==> config.mk <==
export PLATFORM = ihp-sg13g2
export DESIGN_NAME = frame_timeout_ctr
export DESIGN_NICKNAME = d
export VERILOG_FILES = /design/src/rtl/frame_timeout_ctr.sv
export SDC_FILE = /design/constraint.sdc
export NUM_CORES = 1
export LEC_CHECK = 0
export ABC_AREA = 1
export BUFFER_PORTS_ARGS = -buffer_cell sg13g2_buf_2
export CAP_MARGIN = 25
export CORE_AREA = 20 20 83 86
export DETAILED_ROUTE_END_ITERATION = 8
export DIE_AREA = 0 0 103 106
export PLACE_DENSITY = 0.31
export SETUP_SLACK_MARGIN = 0.2
export SLEW_MARGIN = 20
export SYNTH_ARGS = -nofsm -noshare
export SYNTH_HDL_FRONTEND = slang
export SYNTH_SLANG_ARGS = --single-unit
==> constraint.sdc <==
create_clock -name clk -period 0.83 [get_ports clk]
set_input_delay 0.166 -clock clk [delete_from_list [all_inputs] [get_ports clk]]
set_output_delay 0.166 -clock clk [all_outputs]
set_load 0.01 [all_outputs]
==> src/rtl/frame_timeout_ctr.sv <==
// Idle-cycle counter; expire fires on the TIMEOUT-th consecutive
// enabled cycle without clr, then the counter restarts from zero.
module frame_timeout_ctr #(
   parameter int unsigned TIMEOUT = 32
) (
   input  logic clk,
   input  logic rst,
   input  logic clr,
   input  logic en,
   output logic expire
);

   localparam int W = $clog2(TIMEOUT + 1);
   localparam logic [W-1:0] LIM = W'(TIMEOUT - 1);

   logic [W-1:0] cnt;

   assign expire = en & ~clr & (cnt == LIM);

   always_ff @(posedge clk or posedge rst) begin
      if (rst)
         cnt <= '0;
      else if (clr | ~en | expire)
         cnt <= '0;
      else
         cnt <= cnt + W'(1);
   end

endmodule

==> ihp-sg13g2_excerpts/config.mk <==
# Some lines of ihp-sg13g2/config.mk
# The design's config.mk overrides what is set with ?=.
export DONT_USE_CELLS += \
sg13g2_lgcp_1 \
sg13g2_sighold \
sg13g2_slgcp_1 \
sg13g2_dfrbp_2
export IO_PLACER_V ?= Metal2
export IO_PLACER_H ?= Metal3
export CORE_MARGIN ?= 17.5
export PLACE_DENSITY ?= 0.65
export MIN_ROUTING_LAYER    ?= Metal2
export MAX_ROUTING_LAYER    ?= Metal5
==> ihp-sg13g2_excerpts/tech.lef <==
# Some lines of ihp-sg13g2/lef/sg13g2_tech.lef
LAYER Metal2
  TYPE ROUTING ;
  DIRECTION VERTICAL ;
  PITCH 0.48 ;
  WIDTH 0.20 ;
END Metal2
LAYER Metal3
  TYPE ROUTING ;
  DIRECTION HORIZONTAL ;
  PITCH 0.42 ;
  WIDTH 0.20 ;
END Metal3
LAYER Metal4
  TYPE ROUTING ;
  DIRECTION VERTICAL ;
  PITCH 0.48 ;
  WIDTH 0.20 ;
END Metal4
LAYER Metal5
  TYPE ROUTING ;
  DIRECTION HORIZONTAL ;
  PITCH 0.42 ;
  WIDTH 0.20 ;
END Metal5
# Some lines of ihp-sg13g2/lef/sg13g2_stdcell.lef
SITE CoreSite
  CLASS CORE ;
  SIZE 0.48 BY 3.78 ;
END CoreSite
==> ihp-sg13g2_excerpts/setRC.tcl <==
# Some lines of ihp-sg13g2/setRC.tcl
# kohm/um and pF/um, for estimates until the routed wires are extracted.
set_layer_rc -layer Metal2 -resistance 2.53519E-03 -capacitance 1.69121E-04
set_layer_rc -layer Metal3 -resistance 1.54329E-03 -capacitance 1.82832E-04
set_layer_rc -layer Metal4 -resistance 6.31424E-04 -capacitance 1.66454E-04
set_layer_rc -layer Metal5 -resistance 6.84051E-04 -capacitance 8.57431E-05
set_wire_rc -signal -resistance 2.07259E-03 -capacitance 1.73072E-04
set_wire_rc -clock -resistance 2.48603E-03 -capacitance 1.44812E-04
==> ihp-sg13g2_excerpts/cells.lib <==
/* Excerpt of the cell library that the flow read, with its values unchanged. Cells: for some kinds
   of gate, the type with the most total area after synthesis (run 1). It also covers part of the
   worst setup path after synthesis (run 1). Delay tables are given for some arcs of that path, cut
   to the rows and columns near its slews and loads. Everything else is left out. */
/* ihp-sg13g2/lib/sg13g2_stdcell_typ_1p20V_25C.lib */
library (sg13g2_stdcell_typ_1p20V_25C) {
  delay_model : table_lookup;
  capacitive_load_unit (1,pf);
  leakage_power_unit : "1pW";
  time_unit : "1ns";
  voltage_unit : "1V";
  input_threshold_pct_fall : 50;
  input_threshold_pct_rise : 50;
  nom_temperature : 25;
  nom_voltage : 1.2;
  output_threshold_pct_fall : 50;
  output_threshold_pct_rise : 50;
  slew_lower_threshold_pct_fall : 20;
  slew_lower_threshold_pct_rise : 20;
  slew_upper_threshold_pct_fall : 80;
  slew_upper_threshold_pct_rise : 80;
  operating_conditions (sg13g2_stdcell_typ_1p20V_25C) {
    process : 1;
    temperature : 25;
    voltage : 1.2;
  }
  lu_table_template (TIMING_DELAY_7x7ds1) {
    variable_1 : input_net_transition;
    variable_2 : total_output_net_capacitance;
  }
  cell (sg13g2_dfrbpq_1) {
    area : 48.9888;
    cell_leakage_power : 510.516;
    pin (Q) {
      direction : "output";
      function : "IQ";
      max_capacitance : 0.3;
      timing () {
        related_pin : "CLK";
        timing_sense : non_unate;
        timing_type : rising_edge;
        cell_rise (TIMING_DELAY_7x7ds1) {
          index_1 ("0.0186, 0.0966");
          index_2 ("0.001, 0.0234");
          values ( \
            "0.156312, 0.221556", \
            "0.193883, 0.259702" \
          );
        }
      }
    }
    pin (CLK) {
      direction : "input";
      capacitance : 0.00276968;
      rise_capacitance : 0.00296935;
      fall_capacitance : 0.00253673;
    }
    pin (D) {
      direction : "input";
      capacitance : 0.00141962;
      rise_capacitance : 0.00140953;
      fall_capacitance : 0.00142972;
    }
    pin (RESET_B) {
      direction : "input";
      capacitance : 0.00508666;
      rise_capacitance : 0.00509659;
      fall_capacitance : 0.00507838;
    }
    ff (IQ,IQN) {
      clear : "RESET_B'";
      clocked_on : "CLK";
      next_state : "D";
    }
  }
  cell (sg13g2_inv_1) {
    area : 5.4432;
    cell_leakage_power : 63.0032;
    pin (Y) {
      direction : "output";
      function : "!(A)";
      max_capacitance : 0.3;
      timing () {
        related_pin : "A";
        timing_sense : negative_unate;
        timing_type : combinational;
        cell_rise (TIMING_DELAY_7x7ds1) {
          index_1 ("0.0966, 0.174, 0.3294");
          index_2 ("0.001, 0.0234");
          values ( \
            "0.0398334, 0.127379", \
            "0.0494593, 0.16103", \
            "0.06145, 0.213087" \
          );
        }
      }
    }
    pin (A) {
      direction : "input";
      capacitance : 0.00286745;
      rise_capacitance : 0.0029192;
      fall_capacitance : 0.00281571;
    }
  }
  cell (sg13g2_nand2_2) {
    area : 10.8864;
    cell_leakage_power : 160.595;
    pin (Y) {
      direction : "output";
      function : "!(A*B)";
      max_capacitance : 0.6;
      timing () {
        related_pin : "B";
        timing_sense : negative_unate;
        timing_type : combinational;
        cell_fall (TIMING_DELAY_7x7ds1) {
          index_1 ("0.0186, 0.0966");
          index_2 ("0.001, 0.0468");
          values ( \
            "0.0335398, 0.133185", \
            "0.0573555, 0.170153" \
          );
        }
      }
    }
    pin (A) {
      direction : "input";
      capacitance : 0.00559162;
      rise_capacitance : 0.00568422;
      fall_capacitance : 0.00549903;
    }
    pin (B) {
      direction : "input";
      capacitance : 0.00571313;
      rise_capacitance : 0.00595231;
      fall_capacitance : 0.00547395;
    }
  }
  cell (sg13g2_nand3_1) {
    area : 9.072;
    pin (Y) {
      direction : "output";
      function : "!(A*B*C)";
      max_capacitance : 0.3;
      timing () {
        related_pin : "A";
        timing_sense : negative_unate;
        timing_type : combinational;
        cell_fall (TIMING_DELAY_7x7ds1) {
          index_1 ("0.0966, 0.174");
          index_2 ("0.001, 0.0234");
          values ( \
            "0.0694206, 0.217081", \
            "0.0856332, 0.252329" \
          );
        }
      }
    }
    pin (A) {
      direction : "input";
      capacitance : 0.00287977;
      rise_capacitance : 0.00291574;
      fall_capacitance : 0.0028438;
    }
    pin (B) {
      direction : "input";
      capacitance : 0.00300949;
      rise_capacitance : 0.00311491;
      fall_capacitance : 0.00290407;
    }
    pin (C) {
      direction : "input";
      capacitance : 0.00297917;
      rise_capacitance : 0.00310025;
      fall_capacitance : 0.00285809;
    }
  }
  cell (sg13g2_nor2b_1) {
    area : 9.072;
    cell_leakage_power : 130.258;
    pin (Y) {
      direction : "output";
      function : "!(A+!B_N)";
      max_capacitance : 0.3;
    }
    pin (A) {
      direction : "input";
      capacitance : 0.00292348;
      rise_capacitance : 0.00299738;
      fall_capacitance : 0.00284958;
    }
    pin (B_N) {
      direction : "input";
      capacitance : 0.00226593;
      rise_capacitance : 0.00229613;
      fall_capacitance : 0.00223574;
    }
  }
  cell (sg13g2_nor3_2) {
    area : 16.3296;
    pin (Y) {
      direction : "output";
      function : "!(A+B+C)";
      max_capacitance : 0.6;
      timing () {
        related_pin : "C";
        timing_sense : negative_unate;
        timing_type : combinational;
        cell_rise (TIMING_DELAY_7x7ds1) {
          index_1 ("0.0186, 0.0966");
          index_2 ("0.001, 0.0468, 0.078");
          values ( \
            "0.0462979, 0.253526, 0.390759", \
            "0.0695274, 0.282839, 0.420789" \
          );
        }
      }
    }
    pin (A) {
      direction : "input";
      capacitance : 0.00575969;
      rise_capacitance : 0.00569391;
      fall_capacitance : 0.00582547;
    }
    pin (B) {
      direction : "input";
      capacitance : 0.0057518;
      rise_capacitance : 0.00575015;
      fall_capacitance : 0.00575344;
    }
    pin (C) {
      direction : "input";
      capacitance : 0.00557185;
      rise_capacitance : 0.00574315;
      fall_capacitance : 0.00540054;
    }
  }
}
# == Cells and area after synthesis (run 1), for the excerpt's cell types ==
# synth_cell_usage
cell_type,n,area_um2
dfrbpq_1,6,293.9
inv_1,9,49.0
nor2b_1,3,27.2
nand2_2,2,21.8
nor3_2,1,16.3
nand3_1,1,9.1
other types (8),10,96.2
total,32,513.5

# == Slew, load and delay along the worst setup path after synthesis (run 1) ==
# No wires, ideal clock.
# synth_path_start
path_kind,register -> output
launch_clk_at_ns,0.0000
# synth_path_arcs
cell_type,pins,edges,input_slew_ns,fanout,load_pF,cell_delay_ns
dfrbpq_1,CLK->Q,rise->rise,0.0000,3,0.0141,0.1854
nand2_2,B->Y,rise->fall,0.0674,3,0.0133,0.0774
nor3_2,C->Y,fall->rise,0.0573,4,0.0120,0.1083
nand3_1,A->Y,rise->fall,0.1152,2,0.0083,0.1230
inv_1,A->Y,fall->rise,0.1054,1,0.0100,0.0772
# synth_capture
arrival_ns,0.5713
t_required_ns,0.6640
setup_slack_ns,0.0927

==> flow_summary.json, run 1 <==
{
  "crit_arrival_ns": 0.74,
  "dieArea_um2": 10900,
  "syn_avg_cell_area_um2": 16.0,
  "period_share_pct": 109,
  "start_kind": "register",
  "seq_area_frac_synth_pct": 57.2,
  "rows": 16,
  "die_x_um": 103,
  "drive_above_1_share_pct": 36.7,
  "drv_fanout": 0,
  "wl_metal4_um": 24,
  "numCtsBuffers": 3,
  "biggestRegsByFlops": "cnt (6)",
  "outcome": "finished with violations",
  "grt_pass1_vias": 255,
  "regMostFlops": "cnt",
  "worst_slew_pin_slew_ns": 0.172,
  "drtIter0Drc": 4,
  "syn_inst": 32,
  "rr_worst_depth": 7,
  "num-fill-cells": 290,
  "timing.rr.start": "cnt[0]",
  "yosys_warnings": 1,
  "violations": "setup timing",
  "fmax_ghz": 1.10,
  "wl_metal3_um": 292,
  "grt_max_degree": 7,
  "nets": 54,
  "initial_core_util_pct": 13.6,
  "path_max_fanout": 2,
  "fin_skew_ns": 0.00484,
  "cp.required_ns": 0.66,
  "r2r-end": "cnt[0]",
  "ios": 5,
  "period_minus_slack_ns": 0.906,
  "synth_area_leader_cell": "dfrbpq_1",
  "cp-end-kind": "output port",
  "grt_pass1_wl_um": 1500,
  "setup_viol": 1,
  "dr_total_vias": 224,
  "p_leak_uw": 0.192,
  "area_growth_pct": 31.8,
  "worst_hold_slack_ns": 0.286,
  "slew_headroom_pct": 93.1,
  "dp_slack_ns": 0.00120,
  "drt_pre_antenna_iters": 4,
  "cts.sinks": 6,
  "antenna_cells": 0,
  "routed_via_density": 4.57,
  "ir_drop_mv": 2.77,
  "cts_hold_buf": 0,
  "synth_common_cells": "inv_1, dfrbpq_1, nor2b_1",
  "synth-main-ff-cell": "dfrbpq_1",
  "drv_slew": 0,
  "multiInputGateArea_um2": 191,
  "cts_tree": "built",
  "die_height_um": 106,
  "clk_latency_ns": 0.15,
  "timing_hold_violations_final": 0,
  "grt_overflow": 0,
  "synthTopCellsByArea": "dfrbpq_1, inv_1, nor2b_1, nand2_2, nor3_1",
  "rrSetupSlack_ns": 0.01,
  "worstSetupStartpoint": "cnt[0]",
  "min_path_type": "register to register",
  "h-tree-depth": 1,
  "place_congestion": 0.453,
  "grt_use_total_pct": 1.40,
  "final_core_util_pct": 17.9,
  "synth_top_area_share_pct": 57.2,
  "maxCapViolCount": 0,
  "antenna_found_initial": 0,
  "powerDensity_nw_per_um2": 852,
  "seqCellArea_um2": 298,
  "endpoint": "expire",
  "cts.clk_slew.worst_paths_ns": 0.04,
  "largest_register_ffs": 6,
  "synthesis.area_um2": 513,
  "grt_setup_unrepaired": "yes",
  "critPathKind": "register to output port",
  "cts-root-buf": "buf_2",
  "drc": 0,
  "metal2_length_um": 585,
  "synth_nets": 36,
  "placeableCoreArea_um2": 3770,
  "finalWirelength_um": 903,
  "portBuffers": 4,
  "wl_per_cell_um": 18.4,
  "ys_types": 14,
  "postRouteAntennaNets": 0,
  "tap_cells": 0,
  "worst_slack_ns": -0.0761,
  "synth.most_common_cell": "inv_1",
  "clockBufferDepth": 2,
  "dp_hpwl_um": 633,
  "synth-seq-cells": 6
}
logic make-up after synthesis:
kind of cell              synth area share, %
buffers and inverters                    9.54
xor gates and xnor gates                 5.65
DFF                                      57.2
AOI/OAI and AO/OA                        3.53
and+or+nand+nor                          24.0
cells in the final DEF, fill, tap and decap left out, drive strengths merged, types with 2 or more instances in the layout:
cell	instances
buf	17
inv	9
dfrbpq	6
nor3	3
nor2b	3
nand2	3
nor2	2
through the flow:
step	power, µW	area (µm²)	instances	setup TNS (ns)
floorplan	417	515	32	0
global placement	426	581	40	0
detailed placement	426	581	40	0
CTS	582	662	48	-0.107
global route	603	677	49	-0.496
finish	577	677	49	-0.0761
power breakdown:
group / switching, µW / internal [µW]
Sequential: 2.00 / 397
Clock: 68.6 / 84.5
Combinational: 12.8 / 12.0
metal layers:
| layer | GRT usage (%) | up-vias | share of wire, % |
|---|---|---|---|
| Metal4 | 0 | 0 | 2.7 |
| Metal5 | 0 | - | 0 |
| Metal1 | - | 133 | - |
| Metal2 | 4.23 | 89 | 65 |
| Metal3 | 1.74 | 2 | 32 |
worst min path at each step:
stage / from / to / cells past startpoint
4_1_cts: cnt[5] / cnt[5] / 2
5_1_grt: cnt[5] / cnt[5] / 2
3_5_place_dp: cnt[5] / cnt[5] / 2
6_report: cnt[5] / cnt[5] / 2
3_3_place_gp: cnt[5] / cnt[5] / 2
2_1_floorplan: cnt[5] / cnt[5] / 2
cell type report:
cell class | instances | area share [%]
inverter | 9 | 7.24
sequential | 6 | 44.0
timing repair buffer | 13 | 15.5
multi-input combinational | 17 | 28.2
clock buffer | 4 | 5.09
repair_timing:
| item | in CTS | in global routing |
|---|---|---|
| pin swaps | 2 | 2 |
| setup buffers | 4 | 1 |
| gates cloned | 0 | 0 |
| resized for setup | 4 | 3 |
| setup endpoints to repair | 7 | 7 |
worst max-delay path, stage by stage, from the launching register on:
cell and delay, ns:
dfrbpq_2 0.20, nand2_2 0.06, nor3_2 0.09, nand3_1 0.12
inv_1 0.05, buf_2 0.08
No activity file was read; power rests on OpenSTA's default activity.
==> inputs of run 2 (changes only) <==
--- a/config.mk
+++ b/config.mk
@@ -5,13 +5,13 @@
 export SDC_FILE = /design/constraint.sdc
 export NUM_CORES = 1
 export LEC_CHECK = 0
-export ABC_AREA = 1
 export BUFFER_PORTS_ARGS = -buffer_cell sg13g2_buf_2
 export CAP_MARGIN = 25
-export CORE_AREA = 20 20 83 86
+export CORE_AREA = 18 18 81 84
+export CTS_BUF_LIST = sg13g2_buf_2
 export DETAILED_ROUTE_END_ITERATION = 8
-export DIE_AREA = 0 0 103 106
-export PLACE_DENSITY = 0.31
+export DIE_AREA = 0 0 99 102
+export PLACE_DENSITY = 0.3
 export SETUP_SLACK_MARGIN = 0.2
 export SLEW_MARGIN = 20
 export SYNTH_ARGS = -nofsm -noshare
==> run 2 against run 1 <==
  * The run still ends with setup timing unresolved
  * Cell count decreased by 12%
  * Sequential cell count unchanged
  * Register-to-register slack is essentially flat
  * Sequential share of layout area grew 2.2 points
  * Critical path type unchanged
  * Largest cell class unchanged
  * Highest routed layer unchanged
==> flow_summary.json, run 2 <==
{
  "min_path_type": "primary input to register",
  "wl_metal3_um": 389,
  "synthTopCellsByArea": "dfrbpq_1, nor2_1, xnor2_1, xor2_1, nand4_1",
  "holdCritStartpoint": "en",
  "setup_viol": 1,
  "wl_metal4_um": 21,
  "clk_latency_ns": 0.15,
  "die_height_um": 102,
  "nets": 48,
  "cpPeakStageDelay_ns": 0.18,
  "maxCapViolCount": 0,
  "final_core_util_pct": 16.1,
  "syn_avg_cell_area_um2": 19.8,
  "worstSetupStartpoint": "cnt[0]",
  "crit_arrival_ns": 0.76,
  "die_x_um": 99,
  "cp.required_ns": 0.66,
  "synthesis.area_um2": 475,
  "powerDensity_nw_per_um2": 905,
  "grt_pass1_vias": 259,
  "h-tree-depth": 1,
  "start_kind": "register",
  "antenna_found_initial": 0,
  "initial_core_util_pct": 11.9,
  "routed_via_density": 5.28,
  "worst_slew_pin_slew_ns": 0.160,
  "final_cell_mix": "buf_2, buf_1, nor2_1",
  "postRouteAntennaNets": 0,
  "ios": 5,
  "drc": 0,
  "largest_register_ffs": 6,
  "design_area_um2": 644,
  "cts_hold_buf": 0,
  "slew_headroom_pct": 93.6,
  "fmax_ghz": 1.08,
  "cts_tree": "built",
  "critPathTopFamily": "simple AND/OR/NAND/NOR gates",
  "ys_types": 11,
  "synth_top_area_share_pct": 61.8,
  "crit_buf_inv": 1,
  "p_leak_uw": 0.209,
  "antenna_cells": 0,
  "period_share_pct": 112,
  "cts.clk_slew.worst_paths_ns": 0.04,
  "critPathSlowestCell": "dfrbpq_2",
  "drv_fanout": 0,
  "regMostFlops": "cnt",
  "outcome": "finished with violations",
  "grt_setup_unrepaired": "yes",
  "synth_area_leader_cell": "dfrbpq_1",
  "path_max_fanout": 2,
  "synth-main-ff-cell": "dfrbpq_1",
  "grt_pass1_wl_um": 1300,
  "place_congestion": 0.455,
  "dieArea_um2": 10100,
  "tap_cells": 0,
  "syn_inst": 24,
  "synth_common_cells": "dfrbpq_1, nor2_1",
  "dp_hpwl_um": 571,
  "synth.most_common_cell": "dfrbpq_1",
  "finalWirelength_um": 822,
  "wl_per_cell_um": 19.1,
  "dr_total_vias": 227,
  "ir_drop_mv": 3.87,
  "cts-root-buf": "buf_2",
  "clockBufferDepth": 2,
  "rows": 17,
  "drtIter0Drc": 9,
  "period_minus_slack_ns": 0.930,
  "grt_max_degree": 7,
  "worst_slack_ns": -0.100,
  "drv_slew": 0,
  "metal2_length_um": 411,
  "drive_above_1_share_pct": 34.9,
  "path_cells": "and2_1 -> nand4_1 -> nor3_2 -> buf_2",
  "numCtsBuffers": 3,
  "synth-seq-cells": 6,
  "cts.sinks": 6,
  "violations": "setup timing",
  "critPathKind": "register to output port",
  "drt_pre_antenna_iters": 4,
  "timing.rr.start": "cnt[0]",
  "layout_commonest_cell": "buf_2",
  "fin_skew_ns": 0.00488,
  "yosys_warnings": 1,
  "placed_area_um2": 568,
  "portBuffers": 4,
  "timing_hold_violations_final": 0,
  "biggestRegsByFlops": "cnt (6)",
  "grt_use_total_pct": 1.35,
  "grt_overflow": 0,
  "cp-end-kind": "output port",
  "seq_area_frac_synth_pct": 61.8,
  "synth_nets": 28,
  "rrSetupSlack_ns": 0.01,
  "placeableCoreArea_um2": 4010,
  "area_growth_pct": 35.5
}
run 2: cell count changes after synthesis, moves of 2 or more:
cell | previous run | this run
inv_1 | 9 | 2
nand2_2 | 2 | 0
nand4_1 | 0 | 2
nor2_1 | 2 | 5
nor2b_1 | 3 | 0
run 2: logic make-up (layout without fill, tap and decap cells):
logic type / after synthesis / in the layout / synth area share [%]
and+or+nand+nor: 12 / 12 / 23.7
DFF: 6 / 6 / 61.8
xor gates and xnor gates: 4 / 4 / 12.2
buffers and inverters: 2 / 21 / 2.29
run 2: tightest hold or removal path: stages:
cell	delay (ns)
buf_2	0.06
nand2b_2	0.04
buf_2	0.10
nor2_1	0.04
run 2: metrics by stage:
step	setup TNS, ns	cells	total power, µW	hold WS [ns]	setup WS, ns
CTS	-0.107	40	589	0.285	-0.107
floorplan	0	24	414	0.258	0.112
finish	-0.100	43	583	0.296	-0.100
detailed placement	0	34	425	0.288	0.0157
global placement	0	34	425	0.283	0.0327
global route	-0.173	43	605	0.306	-0.154
run 2: power by group:
group	switching [µW]	internal (µW)
clock	66.3	93.8
combinational	13.1	11.9
sequential	1.01	397
run 2: worst paths after layout:
| path | to | cells after the start |
|---|---|---|
| max | expire | 4 |
| min reg2reg | cnt[5] | 1 |
| max reg2reg | cnt[5] | 6 |
| max in group asynchronous | cnt[2] | 2 |
| min | cnt[0] | 4 |
| min in group asynchronous | cnt[3] | 2 |
run 2: area by class of cell:
type,count,area (µm²)
multi-input cells,16,178
inverters,2,10.9
fillers,306,3370
clock buffers,4,36.3
flip-flops and latches,6,298
repair buffers,15,122
run 2: what timing repair did:
action	CTS	global route
setup endpoints to repair	4	5
setup buffers	2	3
gates resized for setup	1	1
pin swaps	5	2
run 2: layer usage:
metal / share of wire, % / vias up / GRT usage [%]
Metal4: 2.6 / 0 / 0
Metal1: - / 121 / -
Metal3: 47 / 4 / 2.60
Metal5: 0 / - / 0
Metal2: 50 / 102 / 2.77
==> inputs of run 3 (changes only) <==
--- a/config.mk
+++ b/config.mk
@@ -7,11 +7,13 @@
 export LEC_CHECK = 0
 export BUFFER_PORTS_ARGS = -buffer_cell sg13g2_buf_2
 export CAP_MARGIN = 25
+export CELL_PAD_IN_SITES_DETAIL_PLACEMENT = 0
+export CELL_PAD_IN_SITES_GLOBAL_PLACEMENT = 2
 export CORE_AREA = 18 18 81 84
 export CTS_BUF_LIST = sg13g2_buf_2
 export DETAILED_ROUTE_END_ITERATION = 8
 export DIE_AREA = 0 0 99 102
-export PLACE_DENSITY = 0.3
+export PLACE_DENSITY = 0.37
 export SETUP_SLACK_MARGIN = 0.2
 export SLEW_MARGIN = 20
 export SYNTH_ARGS = -nofsm -noshare
==> run 3 against run 2 <==
  * The flow still finishes with violations (setup timing)
  * Total power shrank 0.15%
  * Setup slack lost 0.035 ns
  * Worst hold slack better by 0.025 ns
  * Design area increased by 1.7%
  * First-iteration DRC count down 33%
  * Clock-buffer cell count stayed put
  * Non-clock buffer count grew 2
  * Via count increased by 0.88%
  * Utilization up 0.27 points
  * Sequential power hardly changed
  * Sequential share of layout area fell by 0.77 points
==> flow_summary.json, run 3 (synthesized netlist as in run 2, its figures left out) <==
{
  "outcome": "finished with violations",
  "violations": "setup timing",
  "crit_buf_inv": 1,
  "p_leak_uw": 0.209,
  "postRouteAntennaNets": 0,
  "dieArea_um2": 10100,
  "wl_metal3_um": 326,
  "die_height_um": 102,
  "cpPeakStageDelay_ns": 0.18,
  "critPathKind": "register to output port",
  "seqCellArea_um2": 298,
  "grt_pass1_vias": 218,
  "worst_slack_ns": -0.136,
  "power_uw": 582,
  "cp-end-kind": "output port",
  "cts_hold_buf": 0,
  "num-fill-cells": 303,
  "period_share_pct": 116,
  "wl_per_cell_um": 19.4,
  "clockBufferDepth": 2,
  "grt_max_degree": 7,
  "grt_setup_unrepaired": "yes",
  "drc": 0,
  "dr_total_vias": 229,
  "area_growth_pct": 37.8,
  "timing_hold_violations_final": 0,
  "drtIter0Drc": 6,
  "portBuffers": 4,
  "grt_overflow": 0,
  "dp_hpwl_um": 679,
  "maxCapViolCount": 0,
  "ir_drop_mv": 2.85,
  "worst_slew_pin_slew_ns": 0.167,
  "clk_latency_ns": 0.15,
  "drt_pre_antenna_iters": 4,
  "path_max_fanout": 2,
  "cts-root-buf": "buf_2",
  "tap_cells": 0,
  "cts_tree": "built",
  "wl_metal4_um": 13,
  "rows": 17,
  "drv_fanout": 0,
  "place_congestion": 0.495,
  "multiInputGateArea_um2": 178,
  "start_kind": "register",
  "ios": 5,
  "fmax_ghz": 1.04,
  "rr_worst_depth": 8,
  "die_x_um": 99,
  "routed_via_density": 5.09,
  "min_path_cells": 1,
  "antenna_cells": 0,
  "setup_viol": 2,
  "finalWirelength_um": 873,
  "fin_skew_ns": 0.00472,
  "cp.required_ns": 0.66,
  "biggestRegsByFlops": "cnt (6)",
  "h-tree-depth": 1,
  "nets": 50,
  "antenna_found_initial": 0,
  "critPathTopFamily": "simple AND/OR/NAND/NOR gates",
  "regMostFlops": "cnt",
  "critPathSlowestCell": "dfrbpq_2",
  "grt_use_total_pct": 1.46,
  "placeableCoreArea_um2": 4010,
  "cts.sinks": 6,
  "metal2_length_um": 533,
  "period_minus_slack_ns": 0.966,
  "crit_cells": 4,
  "drive_above_1_share_pct": 28.9,
  "numCtsBuffers": 3,
  "setup_tns_ns": -0.269,
  "largest_register_ffs": 6,
  "slew_headroom_pct": 93.3,
  "final_cell_mix": "buf_1, buf_2, nor2_1",
  "initial_core_util_pct": 11.9,
  "layout_commonest_cell": "buf_1",
  "min_path_type": "register to register",
  "worst_hold_slack_ns": 0.321,
  "drv_slew": 0,
  "grt_pass1_wl_um": 1360,
  "cts.clk_slew.worst_paths_ns": 0.04,
  "powerDensity_nw_per_um2": 889,
  "path_cells": "and2_1 -> nand4_1 -> nor3_2 -> buf_2",
  "crit_arrival_ns": 0.80
}
[run 3: metrics by stage]
stage / cell area [µm²] / cells / worst slack (ns) / util [%]
floorplan: 486 / 24 / 0.112 / -
global placement: 566 / 34 / 0.0234 / 14.1
detailed placement: 566 / 34 / 0.0205 / 14.1
CTS: 640 / 43 / -0.110 / 16.0
global route: 655 / 45 / -0.195 / 16.3
finish: 655 / 45 / -0.136 / 16.3
[run 3: power breakdown]
| group | internal, µW | total (µW) | switching (µW) |
|---|---|---|---|
| Combinational | 10.3 | 23.2 | 12.9 |
| Sequential | 397 | 398 | 1.09 |
| Clock | 93.8 | 161 | 67.1 |
| Total | 501 | 582 | 81.0 |
[run 3: final timing paths]
path / startpoint / endpoint / slack (ns)
max in group asynchronous: rst / cnt[0] / 0.46
worst max-delay path: cnt[1] / expire / -0.14
worst min-delay path: cnt[5] / cnt[5] / 0.32
worst max register to register: cnt[1] / cnt[5] / -0.13
worst min register to register: cnt[5] / cnt[5] / 0.32
min in group asynchronous: rst / cnt[5] / 0.35
[run 3: cell type report]
cell class,count,area share [%]
inverters,2,1.66
multi-input cells,16,27.1
repair buffers,17,20.2
flip-flops and latches,6,45.4
clock buffers,4,5.54
[run 3: metal layers]
layer / global-route usage [%] / vias up / part of all wire, %
Metal5: 0 / - / 0
Metal4: 0 / 0 / 1.5
Metal3: 1.93 / 6 / 37
Metal2: 4.14 / 97 / 61
Metal1: - / 126 / -
[run 3: repair_timing]
action | 4_1_cts | 5_1_grt
setup buffers | 5 | 2
gates cloned | 0 | 0
resized for setup | 1 | 0
pin swaps | 4 | 3
setup endpoints to repair | 4 | 5
[run 3: worst register-to-register path, stage by stage (launching register included)]
cell	delay [ns]
dfrbpq_2	0.18
and2_1	0.10
nand4_1	0.16
buf_1	0.11
buf_1	0.06
buf_1	0.06
buf_1	0.06
buf_1	0.06
and3_1	0.07
